## config.mk

```make
export PLATFORM = ihp-sg13g2
export DESIGN_NAME = ahb_lite_decoder_mux_flat
export DESIGN_NICKNAME = d
export VERILOG_FILES = /design/src/rtl/ahb_lite_decoder_mux_if.sv /design/src/rtl/ahb_lite_decoder_mux.sv /design/src/flat_wrapper.sv
export SDC_FILE = /design/constraint.sdc
export NUM_CORES = 1
export LEC_CHECK = 0
export BUFFER_PORTS_ARGS = -buffer_cell sg13g2_buf_1
export CORE_MARGIN = 18
export CORE_UTILIZATION = 32
export CTS_BUF_LIST = sg13g2_buf_8
export DETAILED_ROUTE_END_ITERATION = 8
export PLACE_DENSITY = 0.84
export SLEW_MARGIN = 0
export SYNTH_ARGS = -nofsm -noshare
export SYNTH_HDL_FRONTEND = slang
export SYNTH_SLANG_ARGS = --single-unit
```

## constraint.sdc

```tcl
create_clock -name HCLK -period 1.5 [get_ports HCLK]
set_clock_uncertainty 0.1 [all_clocks]
set_input_delay 0 -clock HCLK [delete_from_list [all_inputs] [get_ports HCLK]]
set_output_delay 0 -clock HCLK [all_outputs]
set_load 0.01 [all_outputs]
```

## src/rtl/ahb_lite_decoder_mux_if.sv

```systemverilog
// AHB-Lite bus bundle between the master, the decoder/mux and the four peripheral slaves.
// The slave modport is the decoder's view; the master modport drives the other side.
interface ahb_lite_decoder_mux_if;
  logic [31:0] HADDR;
  logic [1:0]  HTRANS;
  logic        HREADY;
  logic        HRESP;
  logic [31:0] HRDATA;
  logic        HSEL_S0, HSEL_S1, HSEL_S2, HSEL_S3;
  logic        HREADYOUT_S0, HREADYOUT_S1, HREADYOUT_S2, HREADYOUT_S3;
  logic [31:0] HRDATA_S0, HRDATA_S1, HRDATA_S2, HRDATA_S3;

  modport slave (
    input  HADDR, HTRANS,
    input  HREADYOUT_S0, HREADYOUT_S1, HREADYOUT_S2, HREADYOUT_S3,
    input  HRDATA_S0, HRDATA_S1, HRDATA_S2, HRDATA_S3,
    output HREADY, HRESP, HRDATA,
    output HSEL_S0, HSEL_S1, HSEL_S2, HSEL_S3
  );

  modport master (
    output HADDR, HTRANS,
    output HREADYOUT_S0, HREADYOUT_S1, HREADYOUT_S2, HREADYOUT_S3,
    output HRDATA_S0, HRDATA_S1, HRDATA_S2, HRDATA_S3,
    input  HREADY, HRESP, HRDATA,
    input  HSEL_S0, HSEL_S1, HSEL_S2, HSEL_S3
  );
endinterface

```

## src/rtl/ahb_lite_decoder_mux.sv

```systemverilog
// AHB-Lite address decoder, HREADY/HRDATA mux and two-cycle ERROR default slave.
// Optional first-error address capture enabled by AHB_DECODER_ERR_CAPTURE_EN.
module ahb_lite_decoder_mux #(
  parameter logic [7:0] S0_BASE = 8'h00,
  parameter logic [7:0] S1_BASE = 8'h50,
  parameter logic [7:0] S2_BASE = 8'h51,
  parameter logic [7:0] S3_BASE = 8'h52
) (
  input logic                   HCLK,
  input logic                   HRESET,
  ahb_lite_decoder_mux_if.slave bus
`ifdef AHB_DECODER_ERR_CAPTURE_EN
  ,
  output logic [31:0]           ERR_ADDR,
  output logic                  ERR_VALID,
  input  logic                  ERR_CLR
`endif
);

  typedef enum logic [1:0] {StIdle, StErr1, StErr2} def_state_e;

  def_state_e  state_q, state_d;
  logic [4:0]  sel_dec;  // one-hot {DEF, S3, S2, S1, S0}
  logic [4:0]  sel_q;
  logic        hready;
  logic        hresp;
  logic [31:0] hrdata;
  logic        err_start;

  // Equal bases resolve to the lowest index via the if-chain order.
  always_comb begin
    sel_dec = 5'b0;
    if (bus.HADDR[31:24] == S0_BASE)      sel_dec[0] = 1'b1;
    else if (bus.HADDR[31:24] == S1_BASE) sel_dec[1] = 1'b1;
    else if (bus.HADDR[31:24] == S2_BASE) sel_dec[2] = 1'b1;
    else if (bus.HADDR[31:24] == S3_BASE) sel_dec[3] = 1'b1;
    else                                  sel_dec[4] = 1'b1;
  end

  assign bus.HSEL_S0 = sel_dec[0];
  assign bus.HSEL_S1 = sel_dec[1];
  assign bus.HSEL_S2 = sel_dec[2];
  assign bus.HSEL_S3 = sel_dec[3];

  assign err_start = hready & sel_dec[4] & bus.HTRANS[1];

  always_ff @(posedge HCLK) begin
    if (HRESET) begin
      sel_q   <= 5'b0;
      state_q <= StIdle;
    end else begin
      if (hready) sel_q <= sel_dec;
      state_q <= state_d;
    end
  end

  // ERR1 always advances; ERR2 can re-enter ERR1 for back-to-back unmapped transfers.
  always_comb begin
    state_d = StIdle;
    if (err_start)              state_d = StErr1;
    else if (state_q == StErr1) state_d = StErr2;
  end

  // Zero sel_q (only after reset) behaves as an idle bus: ready, OKAY, zero data.
  always_comb begin
    hready = 1'b1;
    hresp  = 1'b0;
    hrdata = 32'h0;
    case (sel_q)
      5'b00001: begin hready = bus.HREADYOUT_S0; hrdata = bus.HRDATA_S0; end
      5'b00010: begin hready = bus.HREADYOUT_S1; hrdata = bus.HRDATA_S1; end
      5'b00100: begin hready = bus.HREADYOUT_S2; hrdata = bus.HRDATA_S2; end
      5'b01000: begin hready = bus.HREADYOUT_S3; hrdata = bus.HRDATA_S3; end
      5'b10000: begin
        hready = (state_q != StErr1);
        hresp  = (state_q != StIdle);
      end
      default: ;
    endcase
  end

  assign bus.HREADY = hready;
  assign bus.HRESP  = hresp;
  assign bus.HRDATA = hrdata;

  logic unused_bits;
  assign unused_bits = ^{bus.HADDR[23:0], bus.HTRANS[0]};

`ifdef AHB_DECODER_ERR_CAPTURE_EN
  // A new capture takes priority over a coincident clear.
  always_ff @(posedge HCLK) begin
    if (HRESET) begin
      ERR_ADDR  <= 32'h0;
      ERR_VALID <= 1'b0;
    end else if (err_start && !ERR_VALID) begin
      ERR_ADDR  <= bus.HADDR;
      ERR_VALID <= 1'b1;
    end else if (ERR_CLR) begin
      ERR_VALID <= 1'b0;
    end
  end
`endif

endmodule

```

## src/flat_wrapper.sv

```systemverilog
// flat-port wrapper written by rule: the top's interface ports become plain ports
module ahb_lite_decoder_mux_flat 
#(
  parameter logic [7:0] S0_BASE = 8'h00,
  parameter logic [7:0] S1_BASE = 8'h50,
  parameter logic [7:0] S2_BASE = 8'h51,
  parameter logic [7:0] S3_BASE = 8'h52
)
  (HCLK, HRESET, bus_HADDR, bus_HTRANS, bus_HREADYOUT_S0, bus_HREADYOUT_S1, bus_HREADYOUT_S2, bus_HREADYOUT_S3, bus_HRDATA_S0, bus_HRDATA_S1, bus_HRDATA_S2, bus_HRDATA_S3, bus_HREADY, bus_HRESP, bus_HRDATA, bus_HSEL_S0, bus_HSEL_S1, bus_HSEL_S2, bus_HSEL_S3);
  ahb_lite_decoder_mux_if bus_i ();
  input logic HCLK;
  input logic HRESET;
  input wire logic [$bits(bus_i.HADDR)-1:0] bus_HADDR;
  input wire logic [$bits(bus_i.HTRANS)-1:0] bus_HTRANS;
  input wire logic [$bits(bus_i.HREADYOUT_S0)-1:0] bus_HREADYOUT_S0;
  input wire logic [$bits(bus_i.HREADYOUT_S1)-1:0] bus_HREADYOUT_S1;
  input wire logic [$bits(bus_i.HREADYOUT_S2)-1:0] bus_HREADYOUT_S2;
  input wire logic [$bits(bus_i.HREADYOUT_S3)-1:0] bus_HREADYOUT_S3;
  input wire logic [$bits(bus_i.HRDATA_S0)-1:0] bus_HRDATA_S0;
  input wire logic [$bits(bus_i.HRDATA_S1)-1:0] bus_HRDATA_S1;
  input wire logic [$bits(bus_i.HRDATA_S2)-1:0] bus_HRDATA_S2;
  input wire logic [$bits(bus_i.HRDATA_S3)-1:0] bus_HRDATA_S3;
  output wire logic [$bits(bus_i.HREADY)-1:0] bus_HREADY;
  output wire logic [$bits(bus_i.HRESP)-1:0] bus_HRESP;
  output wire logic [$bits(bus_i.HRDATA)-1:0] bus_HRDATA;
  output wire logic [$bits(bus_i.HSEL_S0)-1:0] bus_HSEL_S0;
  output wire logic [$bits(bus_i.HSEL_S1)-1:0] bus_HSEL_S1;
  output wire logic [$bits(bus_i.HSEL_S2)-1:0] bus_HSEL_S2;
  output wire logic [$bits(bus_i.HSEL_S3)-1:0] bus_HSEL_S3;
  assign bus_i.HADDR = bus_HADDR;
  assign bus_i.HTRANS = bus_HTRANS;
  assign bus_i.HREADYOUT_S0 = bus_HREADYOUT_S0;
  assign bus_i.HREADYOUT_S1 = bus_HREADYOUT_S1;
  assign bus_i.HREADYOUT_S2 = bus_HREADYOUT_S2;
  assign bus_i.HREADYOUT_S3 = bus_HREADYOUT_S3;
  assign bus_i.HRDATA_S0 = bus_HRDATA_S0;
  assign bus_i.HRDATA_S1 = bus_HRDATA_S1;
  assign bus_i.HRDATA_S2 = bus_HRDATA_S2;
  assign bus_i.HRDATA_S3 = bus_HRDATA_S3;
  assign bus_HREADY = bus_i.HREADY;
  assign bus_HRESP = bus_i.HRESP;
  assign bus_HRDATA = bus_i.HRDATA;
  assign bus_HSEL_S0 = bus_i.HSEL_S0;
  assign bus_HSEL_S1 = bus_i.HSEL_S1;
  assign bus_HSEL_S2 = bus_i.HSEL_S2;
  assign bus_HSEL_S3 = bus_i.HSEL_S3;
  ahb_lite_decoder_mux #(.S0_BASE(S0_BASE), .S1_BASE(S1_BASE), .S2_BASE(S2_BASE), .S3_BASE(S3_BASE)) u_core (.HCLK(HCLK), .HRESET(HRESET), .bus(bus_i));
endmodule
```

==> results of run 1 <==
## synthesized netlist by cell type (all sizes together) (2+ instances only)
master and n:
mux2 6, nand2b 4, nor4 5, nand2 34
nor2b 9, a21oi 2, o21ai 3, or2 2
a221oi 2, inv 6, a22oi 64, nor3 3
a21o 2, dfrbpq 7, buf 15, or3 2
and2 2, nand3b 3, nor2 7
## final cells by class
cell class | instances | area (µm²)
Timing Repair Buffer | 202 | 1490
Clock buffer | 3 | 70.8
Tie cell | 7 | 50.8
Sequential cell | 7 | 343
Multi-Input combinational cell | 151 | 1530
Clock inverter | 1 | 5.44
Inverter | 6 | 32.7
Fill cell | 360 | 2460
## worst max-delay path: cells and delay by family (launching register included)
kind	cells	cell delay, ps
compound gates	1	110
flops	1	200
buf+inv	3	500
simple gates	3	350
## per-stage QoR
| stage | utilization, % | instances |
|---|---|---|
| after global routing | 58.8 | 377 |
| after floorplan | - | 186 |
| after CTS | 58.5 | 377 |
| after detailed placement | 57.2 | 373 |
| final | 58.8 | 377 |
| after global placement | 57.2 | 373 |
## worst paths after layout
path	slack, ps	endpoint	cells past startpoint
min	20	u_core.state_q[0]$_SDFF_PP0_	4
min reg2reg	230	u_core.state_q[1]$_SDFF_PP0_	3
max reg2reg	220	u_core.sel_q[0]$_SDFFE_PP0P_	5
max	130	bus_HRDATA[13]	7
## flip-flops by register name, summed over array words and instances (netlist names)
signal and cells:
u_core.sel_q 5, u_core.state_q 2
## cell families (layout without fill, tap and decap cells)
family	after synthesis	count (layout)	share of synthesized area [%]
AO/OA/AOI/OAI	73	73	39.4
AND/OR/NAND/NOR	71	71	30.1
buffers and inverters	21	212	7.02
flip-flops	7	7	17.0
multiplexers	6	6	5.40
other	1	7	0.360
XOR/XNOR	1	1	0.720
## power by group
part	internal, mW	switching, mW
logic	0.0880	0.0663
registers	0.262	0.00575
clock network	0.149	0.0532
## per-layer routing
layer	up-vias	track usage [%]	wire, µm
Metal3	70	18.8	5510
Metal2	929	23.7	4700
Metal5	-	0	0
Metal1	1078	-	-
Metal4	0	0.140	374
==> impl_metrics.tcl, run 1 <==
set metrics [dict create \
    synth_top_area_cell "a22oi_1" \
    yosys_warnings 1 \
    outcome "completed" \
    mostFrequentLayoutCells "buf_1 (194), a22oi_1 (64), nand2_1 (34)" \
    finalCritPeriodShare_pct 91.3 \
    layout.nets 546 \
    power.leakage_nw 169 \
    grt_max_degree 9 \
    place_area_um2 3430 \
    nWellTaps 0 \
    diodes 0 \
    core_area_um2 5990 \
    hold_buffers 0 \
    vias 2077 \
    finalInstanceArea_um2 3520 \
    synth_cell_type_count 22 \
    min_path_type "primary input to register" \
    vias_per_cell 5.51 \
    critPathRequiredTime_ps 1400 \
    syn_avg_cell_area_um2 11.2 \
    wirelength_um 10600 \
    grt_pass1_vias 2039 \
    routabilityCongestion 0.731 \
    p_total_mw 0.624 \
    holdCritStartpoint "bus_HTRANS[1]" \
    synth.top_cell.area_share_pct 34.4 \
    cp_common_cell "buf_1" \
    drt_iter0_drc 150 \
    worst_hold_slack_ps 15.1 \
    crit_fanout 8 \
    setup_tns_ps 0 \
    hold_viol 0 \
    portBuffers 180 \
    die_h_um 115 \
    antenna_found_initial 0 \
    dpl_worst_slack_ps 137 \
    cts_resized 0 \
    rsz0062_at_grt "false" \
    cts_made_buffers 3 \
    drive_above_1_share_pct 3.71 \
    setup_slack_ps 130 \
    cts_root_buf "buf_8" \
    critPathArrivalTime_ps 1270 \
    initial_core_util_pct 33.7 \
    cts_max_level 1 \
    finalMaxSlewViolations 0 \
    first_pass_iters 4 \
    drc 0 \
    min_period_ps 1370 \
    synth_ff_type "dfrbpq_1" \
    die_w_um 115 \
    ys_seq_area_share_pct 17.0 \
    crit_path_start "u_core.sel_q[2]$_SDFFE_PP0P_" \
    clockBufferDepth 2 \
    max_stage_delay_ps 210 \
    antenna_left 0 \
    drv_fanout 0 \
    ys_ff_latch 7 \
    final_common_cell "buf_1" \
    clk_pin_slew_ps 20 \
    endpoint_kind "output pin" \
    area_growth_pct 74.5 \
    worstSkewPairLatency_ps 120 \
    slew_headroom_pct 87.4 \
    worst-setup-path-type "register to output pin" \
    yosys_area_um2 2020 \
    synth_cells 180 \
    synthesis.area_um2 2020 \
    dp_hpwl_um 9530 \
    setup_violations 0 \
    irDropWorstVdd_mv 2.59 \
    cp_cell_sequence "or2_1 -> nor4_1 -> buf_1 -> buf_1 -> a22oi_1 -> nand2_1 -> buf_1" \
    wl_per_cell_um 28.1 \
    ios 206 \
    critPathLaunchType "register" \
    cts_tree "done" \
    max-cap-violations 0 \
    die_area_um2 13300 \
    regToRegStartpoint "u_core.sel_q[1]$_SDFFE_PP0P_" \
    cts_sinks 7 \
    synth_area_leaders "a22oi_1 (34%), dfrbpq_1 (17%), nand2_1 (12%)" \
    row_count 20 \
    worst_pin_slew_ps 316 \
    track_usage_pct 10.5 \
    cts_setup_buffers 0 \
    max_freq_mhz 730 \
    gr-total-overflow 0 \
    power.density_nw_per_um2 177 \
    crit_path_top_delay_cell "buf_1" \
    grt_pass1_wl_um 15600 \
]
Note: power is estimated with default switching activity, not from simulation.
==> run 2: changes to the inputs <==
- ABC_AREA: unset -> 1
- CTS_BUF_LIST: sg13g2_buf_8 -> sg13g2_buf_2 sg13g2_buf_4 sg13g2_buf_8
==> impl_metrics.tcl, run 2 <==
set metrics [dict create \
    outcome "completed" \
    routabilityCongestion 0.536 \
    drv_fanout 0 \
    gr-total-overflow 0 \
    cts_sinks 7 \
    timing.hold.worst_endpoint "u_core.sel_q[2]$_SDFFE_PP0P_" \
    power.density_nw_per_um2 148 \
    drt_iter0_drc 163 \
    track_usage_pct 9.66 \
    finalCritPeriodShare_pct 93.4 \
    die_h_um 115 \
    cts_setup_buffers 0 \
    final_common_cell "buf_1" \
    row_count 20 \
    cts_tree "done" \
    finalMaxSlewViolations 0 \
    vias 2145 \
    synthesis.area_um2 2000 \
    initial_core_util_pct 33.7 \
    nWellTaps 0 \
    power.leakage_nw 169 \
    die_w_um 115 \
    whs_path_depth 5 \
    yosysMostFrequentCell "a22oi_1" \
    antenna_found_initial 0 \
    largest_register_ffs 5 \
    ff2ff_path_depth 8 \
    reg.largest.list "u_core.sel_q (5), u_core.state_q (2)" \
    first_pass_iters 4 \
    wl_per_cell_um 26.6 \
    mostFrequentLayoutCells "buf_1 (191), a22oi_1 (64), nand2_1 (44)" \
    area_growth_pct 74.1 \
    rsz0062_at_grt "false" \
    critPathLaunchType "register" \
    critPathRequiredTime_ps 1400 \
    antenna_left 0 \
    yosys_area_um2 2000 \
    ys_ff_latch 7 \
    p_total_mw 0.515 \
    irDropWorstVdd_mv 4.15 \
    dp_hpwl_um 9370 \
    regToRegSetupSlack_ps 230 \
    fin_cells 389 \
    grt_pass1_wl_um 14100 \
    worstSkewPairLatency_ps 160 \
    die_area_um2 13300 \
    wirelength_um 10400 \
    drive_above_1_share_pct 5.66 \
    endpoint_kind "output pin" \
    synth_cells 192 \
    hold_viol 0 \
    cts_made_buffers 3 \
    clockBufferDepth 2 \
    core_area_um2 5950 \
    synth_ff_type "dfrbpq_1" \
    clk_pin_slew_ps 30 \
    grt_pass1_vias 1960 \
    cts_root_buf "buf_4" \
    yosys_warnings 1 \
    yosys-top-cells-count "a22oi_1 (64), nand2_1 (44), buf_1 (12), inv_1 (12), nand3_1 (11)" \
    drc 0 \
    fillerInstances 366 \
    ys_seq_area_share_pct 17.1 \
    worst_pin_slew_ps 234 \
    r2r-end "u_core.sel_q[4]$_SDFFE_PP0P_" \
    min_period_ps 1400 \
    critPathArrivalTime_ps 1300 \
    grt_max_degree 9 \
    synth_cell_type_count 20 \
    holdCritStartpoint "bus_HADDR[24]" \
    setup_tns_ps 0 \
    vias_per_cell 5.51 \
    crit_fanout 8 \
    synth_area_leaders "a22oi_1 (35%), dfrbpq_1 (17%), nand2_1 (16%)" \
    setup_violations 0 \
    max-cap-violations 0 \
    min_path_type "primary input to register" \
    syn_avg_cell_area_um2 10.4 \
    max_freq_mhz 714 \
    worst-setup-path-type "register to output pin" \
    layout.nets 558 \
    ios 206 \
    regToRegStartpoint "u_core.sel_q[4]$_SDFFE_PP0P_" \
    synth.top_cell.area_share_pct 34.7 \
    diodes 0 \
    dp.cells 383 \
    top_register "u_core.sel_q" \
    synth_top_area_cell "a22oi_1" \
    slew_headroom_pct 90.7 \
    cts_max_level 1 \
    portBuffers 180 \
]
run 2: final cells by class:
type                       instances  area, µm²  share of cell area, %
clock buffer                       3       43.5                   1.25
clock inverter                     1       5.44                  0.156
inverter                          13       74.4                   2.13
multi-input combinational        158       1480                   42.5
sequential                         7        343                   9.83
tie                                7       50.8                   1.46
timing repair buffer             200       1490                   42.7
run 2: logic make-up after synthesis:
kind of cell	after synthesis	synth area share (%)
AOI/OAI and AO/OA	72	38.3
buffers and inverters	26	8.71
DFF	7	17.1
other	1	0.363
and+or+nand+nor	86	35.5
run 2: worst max-delay path, cell delays in order, from the launching register on:
cell      delay [ps]
dfrbpq_1         210
nor2_2            90
nand2_2           80
nor2_2           160
buf_1            200
buf_2            160
a22oi_1           80
nand2_1           60
buf_1            110
run 2: repair_timing:
action                                  4_1_cts  5_1_grt
hold endpoints to repair                      6        0
resized for setup                             0        8
endpoints found under the setup margin        0       27
hold buffers                                  2        0
run 2: worst max path at each step:
stage	slack [ps]	endpoint	from
6_report	100	bus_HRDATA[26]	u_core.sel_q[3]$_SDFFE_PP0P_
2_1_floorplan	380	u_core.state_q[0]$_SDFF_PP0_	u_core.sel_q[4]$_SDFFE_PP0P_
3_5_place_dp	220	bus_HRDATA[21]	u_core.sel_q[1]$_SDFFE_PP0P_
3_3_place_gp	260	bus_HRDATA[21]	u_core.sel_q[1]$_SDFFE_PP0P_
5_1_grt	7	bus_HRDATA[26]	u_core.sel_q[2]$_SDFFE_PP0P_
4_1_cts	40	bus_HRDATA[21]	u_core.sel_q[1]$_SDFFE_PP0P_
run 2: metrics by stage:
stage	hold slack (ps)	utilization (%)	instance area, µm²	worst slack (ps)
final	27.1	58.6	3490	98.8
after global routing	54.5	58.6	3490	6.59
after CTS	22.8	58.3	3470	42.5
after floorplan	-47.3	-	2050	385
after detailed placement	71.0	57.0	3390	222
after global placement	67.2	57.0	3390	260
run 2: power breakdown:
group	internal, mW	total [mW]	switching (mW)
Combinational	0.0726	0.136	0.0635
Clock	0.0749	0.116	0.0414
Sequential	0.259	0.262	0.00309
run 2: layer usage:
metal | up-vias | wire length (µm) | GRT usage (%)
Metal2 | 964 | 4460 | 22.6
Metal5 | - | 46 | 0
Metal3 | 78 | 5530 | 16.5
Metal1 | 1099 | - | -
Metal4 | 4 | 315 | 0.220
==> run 3: changes to the inputs <==
- BUFFER_PORTS_ARGS: -buffer_cell sg13g2_buf_1 -> -buffer_cell sg13g2_buf_4
==> impl_metrics.tcl, run 3 (same netlist as run 2, synthesis figures left out) <==
set metrics [dict create \
    outcome "completed" \
    worstSkewPairLatency_ps 160 \
    endpoint_kind "output pin" \
    max-cap-violations 0 \
    clockBufferDepth 2 \
    drv_fanout 0 \
    setup_violations 0 \
    slew_headroom_pct 89.5 \
    gr-total-overflow 0 \
    p_total_mw 0.641 \
    first_pass_iters 4 \
    metal2_length_um 5340 \
    cts_sinks 7 \
    regToRegSetupSlack_ps 200 \
    min_path_type "primary input to register" \
    grt_pass1_wl_um 16900 \
    die_h_um 115 \
    cts_max_level 1 \
    antenna_found_initial 0 \
    drc 0 \
    rsz0062_at_grt "false" \
    fin_cells 392 \
    power.density_nw_per_um2 134 \
    cp_cell_sequence "nor2_2 -> nand2_1 -> nor2_2 -> buf_1 -> buf_1 -> a22oi_1 -> nand2_1 -> buf_4" \
    grt_pass1_vias 2068 \
    ios 206 \
    irDropWorstVdd_mv 2.55 \
    worst-path-buf-inv 3 \
    fin_util_pct 80.7 \
    dpl_worst_slack_ps 225 \
    critPathLaunchType "register" \
    cts_tree "done" \
    routed.top_layer "Metal4" \
    final_common_cell "buf_4" \
    mostFrequentLayoutCells "buf_4 (183), a22oi_1 (64), nand2_1 (44)" \
    area_growth_pct 140 \
    wl_per_cell_um 31.8 \
    routabilityCongestion 0.522 \
    finalMaxSlewViolations 0 \
    grt_max_degree 9 \
    track_usage_pct 12.2 \
    critPathRequiredTime_ps 1400 \
    max_stage_delay_ps 220 \
    vias_per_cell 5.38 \
    wirelength_um 12500 \
    drt_iter0_drc 144 \
    antenna_left 0 \
    finalCritPeriodShare_pct 94.1 \
    max_freq_mhz 709 \
    layout.nets 561 \
    cts_setup_buffers 0 \
    wl_metal3_um 6990 \
    setup_slack_ps 88.6 \
    hold_viol 0 \
    drive_above_1_share_pct 50.8 \
    crit_family "buffers and inverters" \
    worst_pin_slew_ps 263 \
    worst-setup-path-type "register to output pin" \
    initial_core_util_pct 33.7 \
    top_register "u_core.sel_q" \
    dr_wl_metal4_um 157 \
    diodes 0 \
    clk_pin_slew_ps 30 \
    dp_hpwl_um 11600 \
    power.leakage_nw 123 \
    vias 2110 \
    row_count 20 \
    die_w_um 115 \
    portBuffers 180 \
    setup_tns_ps 0 \
    crit_fanout 8 \
    cts_root_buf "buf_4" \
    core_area_um2 5950 \
    reg.largest.list "u_core.sel_q (5), u_core.state_q (2)" \
    nWellTaps 0 \
    critPathArrivalTime_ps 1310 \
    die_area_um2 13300 \
    largest_register_ffs 5 \
    crit_path_top_delay_cell "dfrbpq_1" \
    dp.cells 386 \
    min_period_ps 1410 \
    cts_made_buffers 3 \
]
==> run 3: changes by cell type in the layout (fill, tap and decap cells not counted) <==
cell and change:
nor2b_2 -1, inv_2 -1, inv_1 +1, buf_4 +179
nor2b_1 +1, buf_1 -176
==> run 3: timing repair <==
action / CTS / global route
endpoints found under the hold margin: 7 / 0
resized for setup: 0 / 6
hold buffers: 2 / 0
setup endpoints to repair: 0 / 22
==> run 3: worst register-to-register path, delay by kind of cell, from the launching register on <==
family	cells	stage delay [ps]
flip-flops	1	230
AND/OR/NAND/NOR	7	790
AO/OA/AOI/OAI	1	60
==> run 3: metal layers <==
metal | global-route usage [%] | vias to the layer above
Metal5 | 0 | -
Metal4 | 0 | 0
Metal3 | 22.9 | 38
Metal2 | 26.3 | 961
Metal1 | - | 1111
==> run 3: area by class of cell <==
| class | instances | area [µm²] |
|---|---|---|
| multi-input combinational | 158 | 1480 |
| tie | 7 | 50.8 |
| inverter | 13 | 72.6 |
| timing repair buffer | 203 | 2810 |
| sequential | 7 | 343 |
| fill | 290 | 1150 |
| clock inverter | 1 | 5.44 |
| clock buffer | 3 | 43.5 |
==> run 3: power by group <==
part | internal, mW | switching, mW
clock network | 0.0750 | 0.0447
logic | 0.193 | 0.0658
registers | 0.259 | 0.00302
==> run 3: worst paths after layout <==
| check | from | endpoint | cells after the start |
|---|---|---|---|
| hold reg to reg | u_core.state_q[1]$_SDFF_PP0_ | u_core.state_q[1]$_SDFF_PP0_ | 3 |
| hold / removal | bus_HADDR[24] | u_core.sel_q[2]$_SDFFE_PP0P_ | 5 |
| setup reg to reg | u_core.sel_q[1]$_SDFFE_PP0P_ | u_core.sel_q[4]$_SDFFE_PP0P_ | 8 |
| setup / recovery | u_core.sel_q[1]$_SDFFE_PP0P_ | bus_HRDATA[21] | 8 |
==> run 3: through the flow <==
step	hold slack (ps)	area, µm²
after detailed placement	59.8	4710
after global routing	54.3	4800
after CTS	21.1	4790
after global placement	57.7	4710
final	25.6	4800
after floorplan	-47.3	2050
